## src/rtl/breath_ramp_gen_if.sv

```systemverilog
// Control and duty-ramp signals between the breathing-ramp generator and the
// downstream PWM comparator stage.
interface breath_ramp_gen_if;
  logic        en;
  logic        mode;
  logic [31:0] period_cnt;
  logic [31:0] duty;
  logic        period_start;
  logic        rising;
  logic        at_peak;

  modport master (
    input  en,
    input  mode,
    output period_cnt,
    output duty,
    output period_start,
    output rising,
    output at_peak
  );

  modport slave (
    output en,
    output mode,
    input  period_cnt,
    input  duty,
    input  period_start,
    input  rising,
    input  at_peak
  );
endinterface

```

## src/rtl/breath_ramp_gen.sv

```systemverilog
// PWM period counter plus a triangle/sawtooth duty ramp. Duty updates land
// only on the period wrap, so the downstream comparator never sees a glitch.
module breath_ramp_gen #(
  parameter int unsigned LENGTH      = 30,
  parameter int unsigned SPEED_DOWN  = 300,
  parameter int unsigned HOLD_TOP    = 0,
  parameter int unsigned HOLD_BOTTOM = 0
) (
  input  logic              clk,
  input  logic              rst,
  breath_ramp_gen_if.master bus
);

  localparam logic [31:0] LEN_C = 32'(LENGTH);
  localparam logic [31:0] SPD_C = 32'(SPEED_DOWN);
  localparam logic [31:0] TOP_C = 32'(HOLD_TOP);
  localparam logic [31:0] BOT_C = 32'(HOLD_BOTTOM);

  typedef enum logic [1:0] {
    ST_RISE    = 2'd0,
    ST_HOLD_HI = 2'd1,
    ST_FALL    = 2'd2,
    ST_HOLD_LO = 2'd3
  } state_t;

  state_t      state_q, state_d;
  logic [31:0] period_cnt_q;
  logic [31:0] step_cnt_q;
  logic [31:0] duty_q, duty_d;
  logic [31:0] hold_cnt_q, hold_cnt_d;
  logic        pending_q;
  logic        period_start_q;

  logic        wrap;
  logic        step;
  logic        apply;
  logic [31:0] hold_inc;

  assign wrap     = (period_cnt_q == LEN_C - 32'd1);
  assign step     = (step_cnt_q == SPD_C - 32'd1);
  // A step tick seen mid-period waits in pending; a coincident one applies now.
  assign apply    = wrap && (pending_q || step);
  assign hold_inc = hold_cnt_q + 32'd1;

  // State register and counters.
  // NOTE: sequential state uses non-blocking assignments so every register
  // samples pre-edge values regardless of statement order.
  always_ff @(posedge clk or negedge rst) begin
    if (!rst) begin
      state_q        <= ST_RISE;
      period_cnt_q   <= '0;
      step_cnt_q     <= '0;
      duty_q         <= '0;
      hold_cnt_q     <= '0;
      pending_q      <= 1'b0;
      period_start_q <= 1'b0;
    end else if (bus.en) begin
      period_cnt_q   <= wrap ? '0 : period_cnt_q + 32'd1;
      step_cnt_q     <= step ? '0 : step_cnt_q + 32'd1;
      period_start_q <= wrap;
      if (apply)     pending_q <= 1'b0;
      else if (step) pending_q <= 1'b1;
      state_q    <= state_d;
      duty_q     <= duty_d;
      hold_cnt_q <= hold_cnt_d;
    end else begin
      period_start_q <= 1'b0;
    end
  end

  // Next-state and duty update, evaluated only on an applied tick.
  // NOTE: every comb output gets a default first so no path infers a latch.
  always_comb begin
    state_d    = state_q;
    duty_d     = duty_q;
    hold_cnt_d = hold_cnt_q;
    if (apply) begin
      unique case (state_q)
        ST_RISE: begin
          if (duty_q == LEN_C) begin
            // Parked at the top in sawtooth with no hold; mode is re-read here.
            if (bus.mode) begin
              duty_d     = '0;
              hold_cnt_d = '0;
              state_d    = (BOT_C != 0) ? ST_HOLD_LO : ST_RISE;
            end else begin
              duty_d  = duty_q - 32'd1;
              state_d = ST_FALL;
            end
          end else begin
            duty_d = duty_q + 32'd1;
            if (duty_q + 32'd1 == LEN_C) begin
              if (TOP_C != 0) begin
                state_d    = ST_HOLD_HI;
                hold_cnt_d = '0;
              end else if (!bus.mode) begin
                state_d = ST_FALL;
              end
            end
          end
        end
        ST_HOLD_HI: begin
          hold_cnt_d = hold_inc;
          if (hold_inc >= TOP_C) begin
            if (!bus.mode) begin
              state_d = ST_FALL;
            end else begin
              duty_d     = '0;
              hold_cnt_d = '0;
              state_d    = (BOT_C != 0) ? ST_HOLD_LO : ST_RISE;
            end
          end
        end
        ST_FALL: begin
          if (duty_q <= 32'd1) begin
            duty_d     = '0;
            hold_cnt_d = '0;
            state_d    = (BOT_C != 0) ? ST_HOLD_LO : ST_RISE;
          end else begin
            duty_d = duty_q - 32'd1;
          end
        end
        ST_HOLD_LO: begin
          hold_cnt_d = hold_inc;
          if (hold_inc >= BOT_C) state_d = ST_RISE;
        end
        default: state_d = ST_RISE;
      endcase
    end
  end

  // Outputs decoded from the registered state.
  always_comb begin
    bus.rising  = (state_q == ST_RISE) || (state_q == ST_HOLD_LO);
    bus.at_peak = (state_q == ST_HOLD_HI);
  end

  assign bus.period_cnt   = period_cnt_q;
  assign bus.duty         = duty_q;
  assign bus.period_start = period_start_q;

endmodule

```

## src/flat_wrapper.sv

```systemverilog
// flat-port wrapper written by rule: the top's interface ports become plain ports
module breath_ramp_gen_flat 
#(
  parameter int unsigned LENGTH      = 30,
  parameter int unsigned SPEED_DOWN  = 300,
  parameter int unsigned HOLD_TOP    = 0,
  parameter int unsigned HOLD_BOTTOM = 0
)
  (clk, rst, bus_en, bus_mode, bus_period_cnt, bus_duty, bus_period_start, bus_rising, bus_at_peak);
  breath_ramp_gen_if bus_i ();
  input  logic clk;
  input  logic rst;
  input wire logic [$bits(bus_i.en)-1:0] bus_en;
  input wire logic [$bits(bus_i.mode)-1:0] bus_mode;
  output wire logic [$bits(bus_i.period_cnt)-1:0] bus_period_cnt;
  output wire logic [$bits(bus_i.duty)-1:0] bus_duty;
  output wire logic [$bits(bus_i.period_start)-1:0] bus_period_start;
  output wire logic [$bits(bus_i.rising)-1:0] bus_rising;
  output wire logic [$bits(bus_i.at_peak)-1:0] bus_at_peak;
  assign bus_i.en = bus_en;
  assign bus_i.mode = bus_mode;
  assign bus_period_cnt = bus_i.period_cnt;
  assign bus_duty = bus_i.duty;
  assign bus_period_start = bus_i.period_start;
  assign bus_rising = bus_i.rising;
  assign bus_at_peak = bus_i.at_peak;
  breath_ramp_gen #(.LENGTH(LENGTH), .SPEED_DOWN(SPEED_DOWN), .HOLD_TOP(HOLD_TOP), .HOLD_BOTTOM(HOLD_BOTTOM)) u_core (.clk(clk), .rst(rst), .bus(bus_i));
endmodule
```

## config.mk

```make
export PLATFORM = asap7
export DESIGN_NAME = breath_ramp_gen_flat
export DESIGN_NICKNAME = d
export VERILOG_FILES = /design/src/rtl/breath_ramp_gen_if.sv /design/src/rtl/breath_ramp_gen.sv /design/src/flat_wrapper.sv
export SDC_FILE = /design/constraint.sdc
export NUM_CORES = 1
export LEC_CHECK = 0
export ABC_AREA = 1
export BUFFER_PORTS_ARGS = -buffer_cell BUFx2_ASAP7_75t_R
export CAP_MARGIN = 20
export CORE_MARGIN = 1.2
export CORE_UTILIZATION = 30
export CORNER = BC
export CTS_BUF_LIST = BUFx4_ASAP7_75t_R
export DETAILED_ROUTE_END_ITERATION = 8
export SLEW_MARGIN = 15
export SYNTH_ARGS = -nofsm -noshare
export SYNTH_HDL_FRONTEND = slang
export SYNTH_SLANG_ARGS = --single-unit
```

## constraint.sdc

```tcl
# times in ps, capacitances in fF
create_clock -name clk -period 500 [get_ports clk]
set_input_delay 0 -clock clk [delete_from_list [all_inputs] [get_ports clk]]
set_output_delay 0 -clock clk [all_outputs]
set_load 2 [all_outputs]
```

== Word level (Yosys, flattened, before mapping) ==
Cells that the tools add are included.

* Flip-flop bits (word level): 100
* Bits in latches: 0
* Memory bits (writable): 0
* Memory bits (read-only): 0
* Bits of input ports: 4
* Output and inout port bits: 67
* Logic and storage cells: 47
* Memories: 0

* $add $sub $neg: 4
* Multiply operators: 0
* Divide/modulo/power cells: 0
* Magnitude comparators: 1
* Eq/ne operators: 11
* Shift-type cells: 0
* Multiplexer cells: 16
* Bitwise operators: 0
* Reduce and logical (&&, ||, !) cells: 9

{| class="wikitable"
|+ Operator list
! operator !! count
|-
| $mux 32 || 6
|-
| $add 32x1->32 const B || 3
|-
| $eq 32x5->1 const B || 3
|-
| $pmux 32 s3 || 1
|-
| $eq 32x9->1 const B || 1
|-
| $le 32x1->1 const B || 1
|-
| $sub 32x1->32 const B || 1
|-
| $mux 2 || 5
|-
| $pmux 2 s4 || 1
|-
| $reduce_and 5->1 || 1
|-
| $eq 2x2->1 const B || 2
|-
| $reduce_and 4->1 || 1
|-
| $mux 1 || 3
|-
| $ne 3x1->1 const B || 1
|-
| $ne 3x2->1 const B || 1
|-
| $reduce_bool 3->1 || 1
|-
| $eq 2x1->1 const B || 1
|-
| $logic_not 2->1 || 1
|-
| $logic_or 1x1->1 || 2
|-
| $ne 2x1->1 const B || 1
|-
| $ne 2x2->1 const B || 1
|-
| $reduce_and 2->1 || 1
|-
| $reduce_bool 2->1 || 1
|-
| $logic_and 1x1->1 || 1
|}

== Logic depth before layout (Yosys ltp) ==
Gate-level depths: netlist of run 1.

* Depth in word-level cells: 5
* Mapped depth: 14
* Depth with buffers taken out: 13

== Worst setup path after synthesis of run 1 ==
No wires, ideal clock.

* Kind: register -> register
* Start point: reg u_core.duty_q[1], in the netlist u_core.bus.duty[1]
* End point: reg u_core.duty_q[20], in the netlist u_core.bus.duty[20]
* Library setup time: 15.3 ps
* Arrival: 235.0 ps
* Required time: 484.7 ps
* Path slack: 249.7 ps
* Cell stages (with the launch flop): 12
* Buffers on the path: 0
* Clock period less this slack: 250.3 ps
* Path through: DFFASRHQNx1 -> NAND2x2 -> NOR2x2 -> NAND2x2 -> NOR2x2 -> AND2x4 -> NAND2x2 -> NOR2x2 -> AND2x4 -> XOR2x2 -> NAND2x1 -> AOI22x1

* Longest elaborated chain between the ends: 4
* Elaborated cells between the ends (all ways): 8
* Those cells by class: 2 x add/sub; 1 x order compare; 1 x eq/ne; 4 x mux

{| class="wikitable"
|+ Ends and longest elaborated chain
! element !! RTL line !! source
|-
| from (decl) || breath_ramp_gen.sv:29 || <nowiki>logic [31:0] duty_q, duty_d;</nowiki>
|-
| from (signal assigned) || breath_ramp_gen.sv:64 || <nowiki>duty_q <= duty_d;</nowiki>
|-
| $sub 32x1->32 || breath_ramp_gen.sv:87, breath_ramp_gen.sv:120 ||
|-
| $mux 32 || breath_ramp_gen.sv:82 || <nowiki>if (bus.mode) begin</nowiki>
|-
| $mux 32 || breath_ramp_gen.sv:80 || <nowiki>if (duty_q == LEN_C) begin</nowiki>
|-
| $pmux 32 s3 * || breath_ramp_gen.sv:78 || <nowiki>unique case (state_q)</nowiki>
|}

Every way passes the cells marked *; elsewhere a longest branch is shown, timed or not.
A chain may end at the register's enable or synchronous reset.

== Worst setup path in the final report of run 1 ==
* Start point: reg u_core.duty_q[0], in the netlist u_core.bus.duty[0]
* End point: reg u_core.duty_q[10], in the netlist u_core.bus.duty[10]

The elaborated chain is that of the path after synthesis.

==> reports/summary.txt, run 1 <==
status: finished, final reports clean
postcts setup bufs: 0
final RePlAce weighted congestion: 0.596
Internal: 0.422 mW
share of the synthesized area in the top cell type: 0.321
pin count of the biggest net entering global routing: 50
sequential-to-total area share from yosys stat: 0.321
Arr. time, crit path: 369 ps
Main synth FF type: DFFASRHQNx1
Post-Synthesis Cell Area: 117 sq um
Final Setup Violations: 0
Clock Latency Late Sink: 52 ps
clock power share: 0.259
Rows: 72
# hold bufs at CTS: 9
synth cell count leaders: 132 x INVx1, 117 x NAND2x1, 108 x NOR2x1
switching pwr: 0.240 mW
grt ovf: 0
Routed Antenna Nets: 0
LEAKAGE: 78.4 nW
Unique masters post-synth: 34
root buffer cell: BUFx4
min-delay worst type: primary input to asynchronous set/reset pin
Area Growth Syn to Fin: 10.5%
I/O Buffers: 69
final worst-path cycle share: 0.663
Yosys reg bits: 99
mean post-synth cell area: 0.126 sq um
cells after synthesis: 927
switch share: 0.363
final core occ: 0.338
Max VDD drop: 1770 uV
DP Worst Slack: 175 ps
Worst Max-Slew Pin Slew: 166 ps
die area: 490 sq um
Die H: 22.1 um
CTS Buf Count: 9
setup tns final: 0 ps
layout cell share with drive strength beyond 1: 0.239
first-pass GRT wire length: 4070 um
H-tree levels: 3
Die Wd: 22.1 um
post-layout min period: 332 ps
DRT iter0 DRCs: 170
vias per cell: 6.77
Area after DPL: 127 sq um
GRT Overall Usage: 0.0652
drt first pass iters: 4
most numerous cell in the Yosys netlist: INVx1
number of global-route vias before repair: 7482
CTS sink count: 99
Vias: 8234
final worst slack: 168 ps
Critical Setup Path Class: flop to flop
DRC viols: 0
pwr dens: 5130 mW/mm^2
I/O pins: 71
R2R setup slack: 168 ps
Worst R2R End: u_core.bus.duty[10]$_DFFE_PN0P_
Worst Setup SP: u_core.bus.duty[0]$_DFFE_PN0P_
CP Capture Type: flop
Max Slew Vio Count: 0
Reg clk slew, reported paths: 24 ps
post-route cell area: 129 sq um
synth top area cells: DFFASRHQNx1 32%, NAND2x1 8.8%, NOR2x1 8.1%
Critical Path RT: 537 ps
# Max-Cap Violations: 0
crit-path max FO: 25
cell count of the worst reg-to-reg path: 10
drt wl/cell: 2.17 um
CTS tree: done
drt total wl: 2640 um
Final Hold Fails: 0
clock skew: 4.37 ps
RSZ-0062 raised after global routing: false
Max Fclk: 3010 MHz
combinational power share: 0.252
top cell type by total area after synthesis: DFFASRHQNx1
Clock Tree Buf Depth: 2
Synth async-reset ratio: 1.00
PostCTS Resize Cnt: 0
Worst R2R Start: u_core.bus.duty[0]$_DFFE_PN0P_
CP Capture Point: u_core.bus.duty[10]$_DFFE_PN0P_
Initial Util: 0.306
nets@finish: 1072
Rel. slew slack: 0.482
core area: 382 sq um
Synth warnings: 1
sequential group share of total power: 0.489
dpl hpwl: 2010 um
antenna cells: 0
Startpoint Class: flop
## worst min-delay path by stage
| stage | depth (start not counted) | start | slack [ps] | endpoint |
|---|---|---|---|---|
| floorplan | 0 | rst | -17 | u_core.bus.duty[0]$_DFFE_PN0P_ |
| global placement | 2 | bus_en | 32 | u_core.bus.period_cnt[25]$_DFFE_PN0P_ |
| detailed placement | 2 | bus_en | 32 | u_core.bus.period_cnt[21]$_DFFE_PN0P_ |
| CTS | 4 | rst | 6 | u_core.bus.duty[8]$_DFFE_PN0P_ |
| global route | 4 | rst | 7 | u_core.bus.duty[8]$_DFFE_PN0P_ |
| finish | 4 | rst | 6 | u_core.bus.duty[8]$_DFFE_PN0P_ |
## critical path: stages (launching register included)
cell and delay (ps):
DFFASRHQNx1 68, NAND2x2 29, NOR2x2 15, NAND2x2 21
NOR2x2 17, AND2x4 20, AOI21x1 9, OA21x2 61
INVx2 33, AO21x1 25, AOI22x1 11
## layout by cell type, fill, tap and decap left out, drive strengths merged, types with 8 or more instances in the layout
cell | synthesis | layout
OAI21 | 40 | 40
AOI21 | 41 | 41
AND2 | 38 | 38
AND3 | 46 | 46
NAND3 | 16 | 16
DFFASRHQN | 99 | 99
OA21 | 17 | 17
NAND2 | 129 | 129
OR2 | 11 | 11
INV | 138 | 142
AND5 | 8 | 8
NOR3 | 12 | 12
OR4 | 16 | 16
BUF | 49 | 92
NOR2 | 117 | 117
AOI22 | 17 | 17
XOR2 | 58 | 58
TIEHI | 1 | 99
AO21 | 23 | 23
AND4 | 34 | 34
## power groups by stage
stage / clock (mW) / combinational [mW] / sequential (mW)
finish: 0.171 / 0.167 / 0.324
global route: 0.182 / 0.176 / 0.327
CTS: 0.175 / 0.168 / 0.324
detailed placement: 0 / 0.166 / 0.331
global placement: 0 / 0.164 / 0.331
floorplan: 0 / 0.132 / 0.323
## layer usage
metal,wire [um],track usage,vias to the layer above,share of wire
M1,-,-,3152,-
M7,0,0,-,0
M2,1100,0.156,4657,0.42
M5,57,0.0121,0,0.022
M6,0,0,0,0
M3,1270,0.129,378,0.48
M4,208,0.0209,47,0.079
## cell type report
type / instances / area (sq um)
clock buffer: 11 / 1.12
clock inverter: 5 / 0.656
fill: 1855 / 253
inverter: 138 / 6.12
multi-input combinational: 639 / 69.1
sequential: 99 / 37.5
tap: 144 / 4.20
tie: 100 / 4.37
timing repair buffer: 81 / 6.01
## metrics by stage
step                      cells  power [mW]  hold slack, ps
after floorplan            1025       0.455           -16.9
after global placement     1192       0.496            32.0
after detailed placement   1192       0.497            32.1
after CTS                  1217       0.666            5.52
after global routing       1217       0.684            7.25
final                      1217       0.661            5.79
## registers in the layout (all words and copies together), names as in the netlist
signal	flops
u_core.bus.duty	32
u_core.bus.period_cnt	32
u_core.bus.period_start	1
u_core.pending_q	1
u_core.state_q	1
u_core.step_cnt_q	32
## cell families after synthesis
group / Yosys count / share of synthesized area
AND/OR/NAND/NOR: 434 / 0.366
XOR/XNOR: 64 / 0.0879
flip-flops: 99 / 0.321
other: 2 / 0.000749
buffers and inverters: 187 / 0.0868
AO/OA/AOI/OAI: 141 / 0.138
(Power assumes the default switching activity.)
==> run 2: changes to the inputs <==
==> constraint.sdc (replaced) <==
# times in ps, capacitances in fF
create_clock -name clk -period 325 [get_ports clk]
set_input_delay 0 -clock clk [delete_from_list [all_inputs] [get_ports clk]]
set_output_delay 0 -clock clk [all_outputs]
set_load 2 [all_outputs]
==> reports/summary.txt, run 2 (same netlist as run 1, synthesis figures left out) <==
postcts setup bufs: 0
CP Capture Type: flop
Vias: 8302
grt ovf: 0
drt wl/cell: 2.14 um
layout cell share with drive strength beyond 1: 0.246
final worst-path cycle share: 0.874
final RePlAce weighted congestion: 0.557
Max VDD drop: 2420 uV
most common cell after layout, fill and taps aside: INVx1
nets@finish: 1082
Die Wd: 22.1 um
Post-Place Cells: 1202
fin cells: 1227
Rows: 72
Final Hold Fails: 0
core area: 382 sq um
DRC viols: 0
antenna cells: 0
die area: 490 sq um
min-delay worst type: primary input to asynchronous set/reset pin
CTS tree: done
clock skew: 5.46 ps
DRT iter0 DRCs: 174
Critical Path RT: 362 ps
# Max-Cap Violations: 0
# hold bufs at CTS: 9
Max Slew Vio Count: 0
status: finished, final reports clean
drt first pass iters: 3
post-layout min period: 284 ps
pin count of the biggest net entering global routing: 43
PostCTS Resize Cnt: 0
Rel. slew slack: 0.603
CTS Buf Count: 9
commonest cells after routing, fill and taps aside: 132 x INVx1, 117 x NAND2x1, 108 x NOR2x1, 99 x DFFASRHQNx1, 99 x TIEHIx1
Critical Setup Path Class: flop to flop
Arr. time, crit path: 321 ps
Worst Max-Slew Pin Slew: 127 ps
I/O Buffers: 69
dpl hpwl: 2030 um
number of global-route vias before repair: 7607
crit-path max FO: 12
setup tns final: 0 ps
drt total wl: 2630 um
Routed Antenna Nets: 0
LEAKAGE: 79.4 nW
pwr dens: 7770 mW/mm^2
root buffer cell: BUFx4
CTS sink count: 99
Final Setup Violations: 0
RSZ-0062 raised after global routing: false
Initial Util: 0.306
H-tree levels: 3
Reg clk slew, reported paths: 23 ps
GRT Overall Usage: 0.0654
Max Fclk: 3520 MHz
Area Growth Syn to Fin: 11.0%
I/O pins: 71
Startpoint Class: flop
first-pass GRT wire length: 4100 um
post-route cell area: 130 sq um
Area after DPL: 128 sq um
Clock Tree Buf Depth: 2
vias per cell: 6.77
Clock Latency Late Sink: 53 ps
Die H: 22.1 um
[run 2: cell types whose count changed in the layout (fill, tap and decap cells not counted)]
| cell | delta |
|---|---|
| BUFx3 | +10 |
| INVx2 | +2 |
| BUFx4 | -1 |
| CKINVDCx5p33 | -1 |
| INVx5 | +1 |
| INVx3 | -1 |
[run 2: area by class of cell]
type	instances	area [sq um]
tie	100	4.37
clock buffer	10	1.02
inverter	138	6.12
timing repair buffer	91	6.88
fill	1903	252
tap	144	4.20
multi-input combinational	639	69.1
sequential	99	37.5
clock inverter	6	0.481
[run 2: worst paths after layout]
| check | endpoint | depth (start not counted) | slack, ps | startpoint |
|---|---|---|---|---|
| max | u_core.bus.duty[24]$_DFFE_PN0P_ | 10 | 41 | u_core.bus.duty[0]$_DFFE_PN0P_ |
| min | u_core.bus.period_cnt[8]$_DFFE_PN0P_ | 5 | 5 | rst |
| max reg2reg | u_core.bus.duty[24]$_DFFE_PN0P_ | 10 | 41 | u_core.bus.duty[0]$_DFFE_PN0P_ |
| min reg2reg | u_core.pending_q$_DFFE_PN0P_ | 1 | 41 | u_core.pending_q$_DFFE_PN0P_ |
| max in group asynchronous | u_core.bus.duty[29]$_DFFE_PN0P_ | 5 | 272 | rst |
| min in group clk | u_core.state_q[1]$_DFFE_PN0P_ | 7 | 10 | bus_mode |
[run 2: metrics by stage]
| step | setup WS [ps] | util | hold slack (ps) | power [mW] |
|---|---|---|---|---|
| after floorplan | 74.7 | - | -16.9 | 0.700 |
| after global placement | 51.4 | 0.334 | 30.6 | 0.763 |
| after detailed placement | 49.4 | 0.334 | 30.1 | 0.765 |
| after CTS | 44.4 | 0.339 | 6.24 | 1.02 |
| after global routing | 32.8 | 0.339 | 6.12 | 1.05 |
| final | 40.8 | 0.339 | 5.36 | 1.01 |
[run 2: where the power goes]
group | leakage, nW | total, mW | switching (mW) | internal, mW
combinational | 66.4 | 0.255 | 0.133 | 0.122
sequential | 11.9 | 0.498 | 0.0632 | 0.435
clock | 1.10 | 0.253 | 0.169 | 0.0846
[run 2: layer usage]
metal / vias up / wire (um) / global-route usage
M7: - / 0 / 0
M6: 0 / 0 / 0
M5: 0 / 33 / 0.00900
M4: 36 / 201 / 0.0162
M3: 377 / 1310 / 0.135
M2: 4717 / 1090 / 0.157
M1: 3172 / - / -
[run 2: worst max-delay path, cell delays in order, from the launching register on]
cell	delay, ps
DFFASRHQNx1	68
NAND2x2	29
NOR2x2	15
NAND2x2	20
NOR2x2	16
AND2x4	19
AOI21x1	9
OA21x2	25
BUFx3	28
OAI21x1	16
AOI22x1	12
==> run 3: changes to the inputs <==
--- a/config.mk
+++ b/config.mk
@@ -13,6 +13,7 @@
 export CORNER = BC
 export CTS_BUF_LIST = BUFx4_ASAP7_75t_R
 export DETAILED_ROUTE_END_ITERATION = 8
+export PLACE_DENSITY = 0.57
 export SLEW_MARGIN = 15
 export SYNTH_ARGS = -nofsm -noshare
 export SYNTH_HDL_FRONTEND = slang
==> reports/summary.txt, run 3 (same netlist as run 1, synthesis figures left out) <==
Rows: 72
dpl hpwl: 2050 um
number of global-route vias before repair: 7434
DRC viols: 0
drt first pass iters: 3
Worst Max-Slew Pin Slew: 139 ps
uppermost layer routed: M5
drt wl/cell: 2.14 um
GRT Overall Usage: 0.0656
grt ovf: 0
min-delay worst type: primary input to asynchronous set/reset pin
Final Total Pwr: 1.02 mW
Final Hold Fails: 0
final worst-path cycle share: 0.899
Startpoint Class: flop
die area: 490 sq um
H-tree levels: 3
Max VDD drop: 3840 uV
Reg clk slew, reported paths: 25 ps
Routed Antenna Nets: 0
I/O pins: 71
Clock Tree Buf Depth: 2
post-layout min period: 292 ps
Clock Latency Late Sink: 53 ps
first-pass GRT wire length: 4090 um
status: finished, final reports clean
most common cell after layout, fill and taps aside: INVx1
layout cell share with drive strength beyond 1: 0.248
I/O Buffers: 69
nets@finish: 1085
Routed M2 length: 1130 um
M4 WL: 189 um
Die H: 22.1 um
Die Wd: 22.1 um
root buffer cell: BUFx4
crit-path max FO: 12
Final Setup Violations: 0
CTS Buf Count: 9
CTS sink count: 99
WL M3: 1290 um
Vias: 8304
pwr dens: 7820 mW/mm^2
commonest cells after routing, fill and taps aside: 132 x INVx1, 117 x NAND2x1, 108 x NOR2x1, 99 x DFFASRHQNx1, 99 x TIEHIx1
RSZ-0062 raised after global routing: false
Max Fclk: 3420 MHz
post-route cell area: 130 sq um
PostCTS Resize Cnt: 0
Initial Util: 0.306
CTS tree: done
Rel. slew slack: 0.566
LEAKAGE: 79.9 nW
vias per cell: 6.75
clock skew: 4.94 ps
Area after DPL: 128 sq um
Arr. time, crit path: 329 ps
Critical Setup Path Class: flop to flop
core area: 382 sq um
pin count of the biggest net entering global routing: 39
# Max-Cap Violations: 0
setup tns final: 0 ps
Max Slew Vio Count: 0
CP Capture Type: flop
Area Growth Syn to Fin: 11.5%
DRT iter0 DRCs: 139
final RePlAce weighted congestion: 0.553
Critical Path RT: 362 ps
drt total wl: 2640 um
fill count: 1909
antenna cells: 0
run 3: final cells by class:
class,count,area (sq um),area share
sequential,99,37.5,0.288
tap,144,4.20,0.0322
clock inverter,5,0.671,0.00515
tie,100,4.37,0.0336
clock buffer,11,1.12,0.00862
timing repair buffer,94,7.22,0.0554
multi-input combinational,639,69.1,0.530
inverter,138,6.12,0.0470
run 3: timing repair:
item	in CTS	in global routing
hold buffers	12	0
endpoints found under the hold margin	51	0
setup buffers	0	0
run 3: worst paths after layout:
check | to | slack (ps) | startpoint | cells after the start
setup / recovery | u_core.bus.duty[9]$_DFFE_PN0P_ | 33 | u_core.bus.duty[2]$_DFFE_PN0P_ | 10
hold / removal | u_core.bus.period_cnt[9]$_DFFE_PN0P_ | 7 | rst | 6
setup reg to reg | u_core.bus.duty[9]$_DFFE_PN0P_ | 33 | u_core.bus.duty[2]$_DFFE_PN0P_ | 10
hold reg to reg | u_core.pending_q$_DFFE_PN0P_ | 42 | u_core.pending_q$_DFFE_PN0P_ | 1
max in group asynchronous | u_core.step_cnt_q[17]$_DFFE_PN0P_ | 265 | rst | 6
min in group clk | u_core.step_cnt_q[2]$_DFFE_PN0P_ | 12 | bus_en | 6
run 3: per-layer routing:
| layer | vias to the layer above | GRT usage |
|---|---|---|
| M1 | 3178 | - |
| M2 | 4751 | 0.160 |
| M3 | 342 | 0.132 |
| M4 | 33 | 0.0172 |
| M5 | 0 | 0.00867 |
| M6 | 0 | 0 |
| M7 | - | 0 |
run 3: stage by stage:
| stage | setup slack [ps] | cells | util | hold slack (ps) |
|---|---|---|---|---|
| after detailed placement | 41.8 | 1202 | 0.334 | 18.5 |
| after floorplan | 74.7 | 1025 | - | -16.9 |
| final | 32.8 | 1230 | 0.341 | 6.56 |
| after CTS | 36.7 | 1230 | 0.341 | 8.64 |
| after global routing | 28.2 | 1230 | 0.341 | 6.90 |
| after global placement | 45.5 | 1202 | 0.334 | 17.4 |
run 3: where the power goes:
part           switching, mW  internal (mW)
clock                  0.170         0.0922
sequential            0.0589          0.435
combinational          0.138          0.124
total                  0.367          0.651
run 3: worst max-delay path, cell delays in order, from the launching register on:
cell and delay (ps):
DFFASRHQNx1 67, NAND2x2 23, NOR2x2 15, NAND2x2 21
NOR2x2 16, AND2x4 20, AOI21x1 9, OA21x2 39
INVx2 27, AO21x1 24, AOI22x1 11
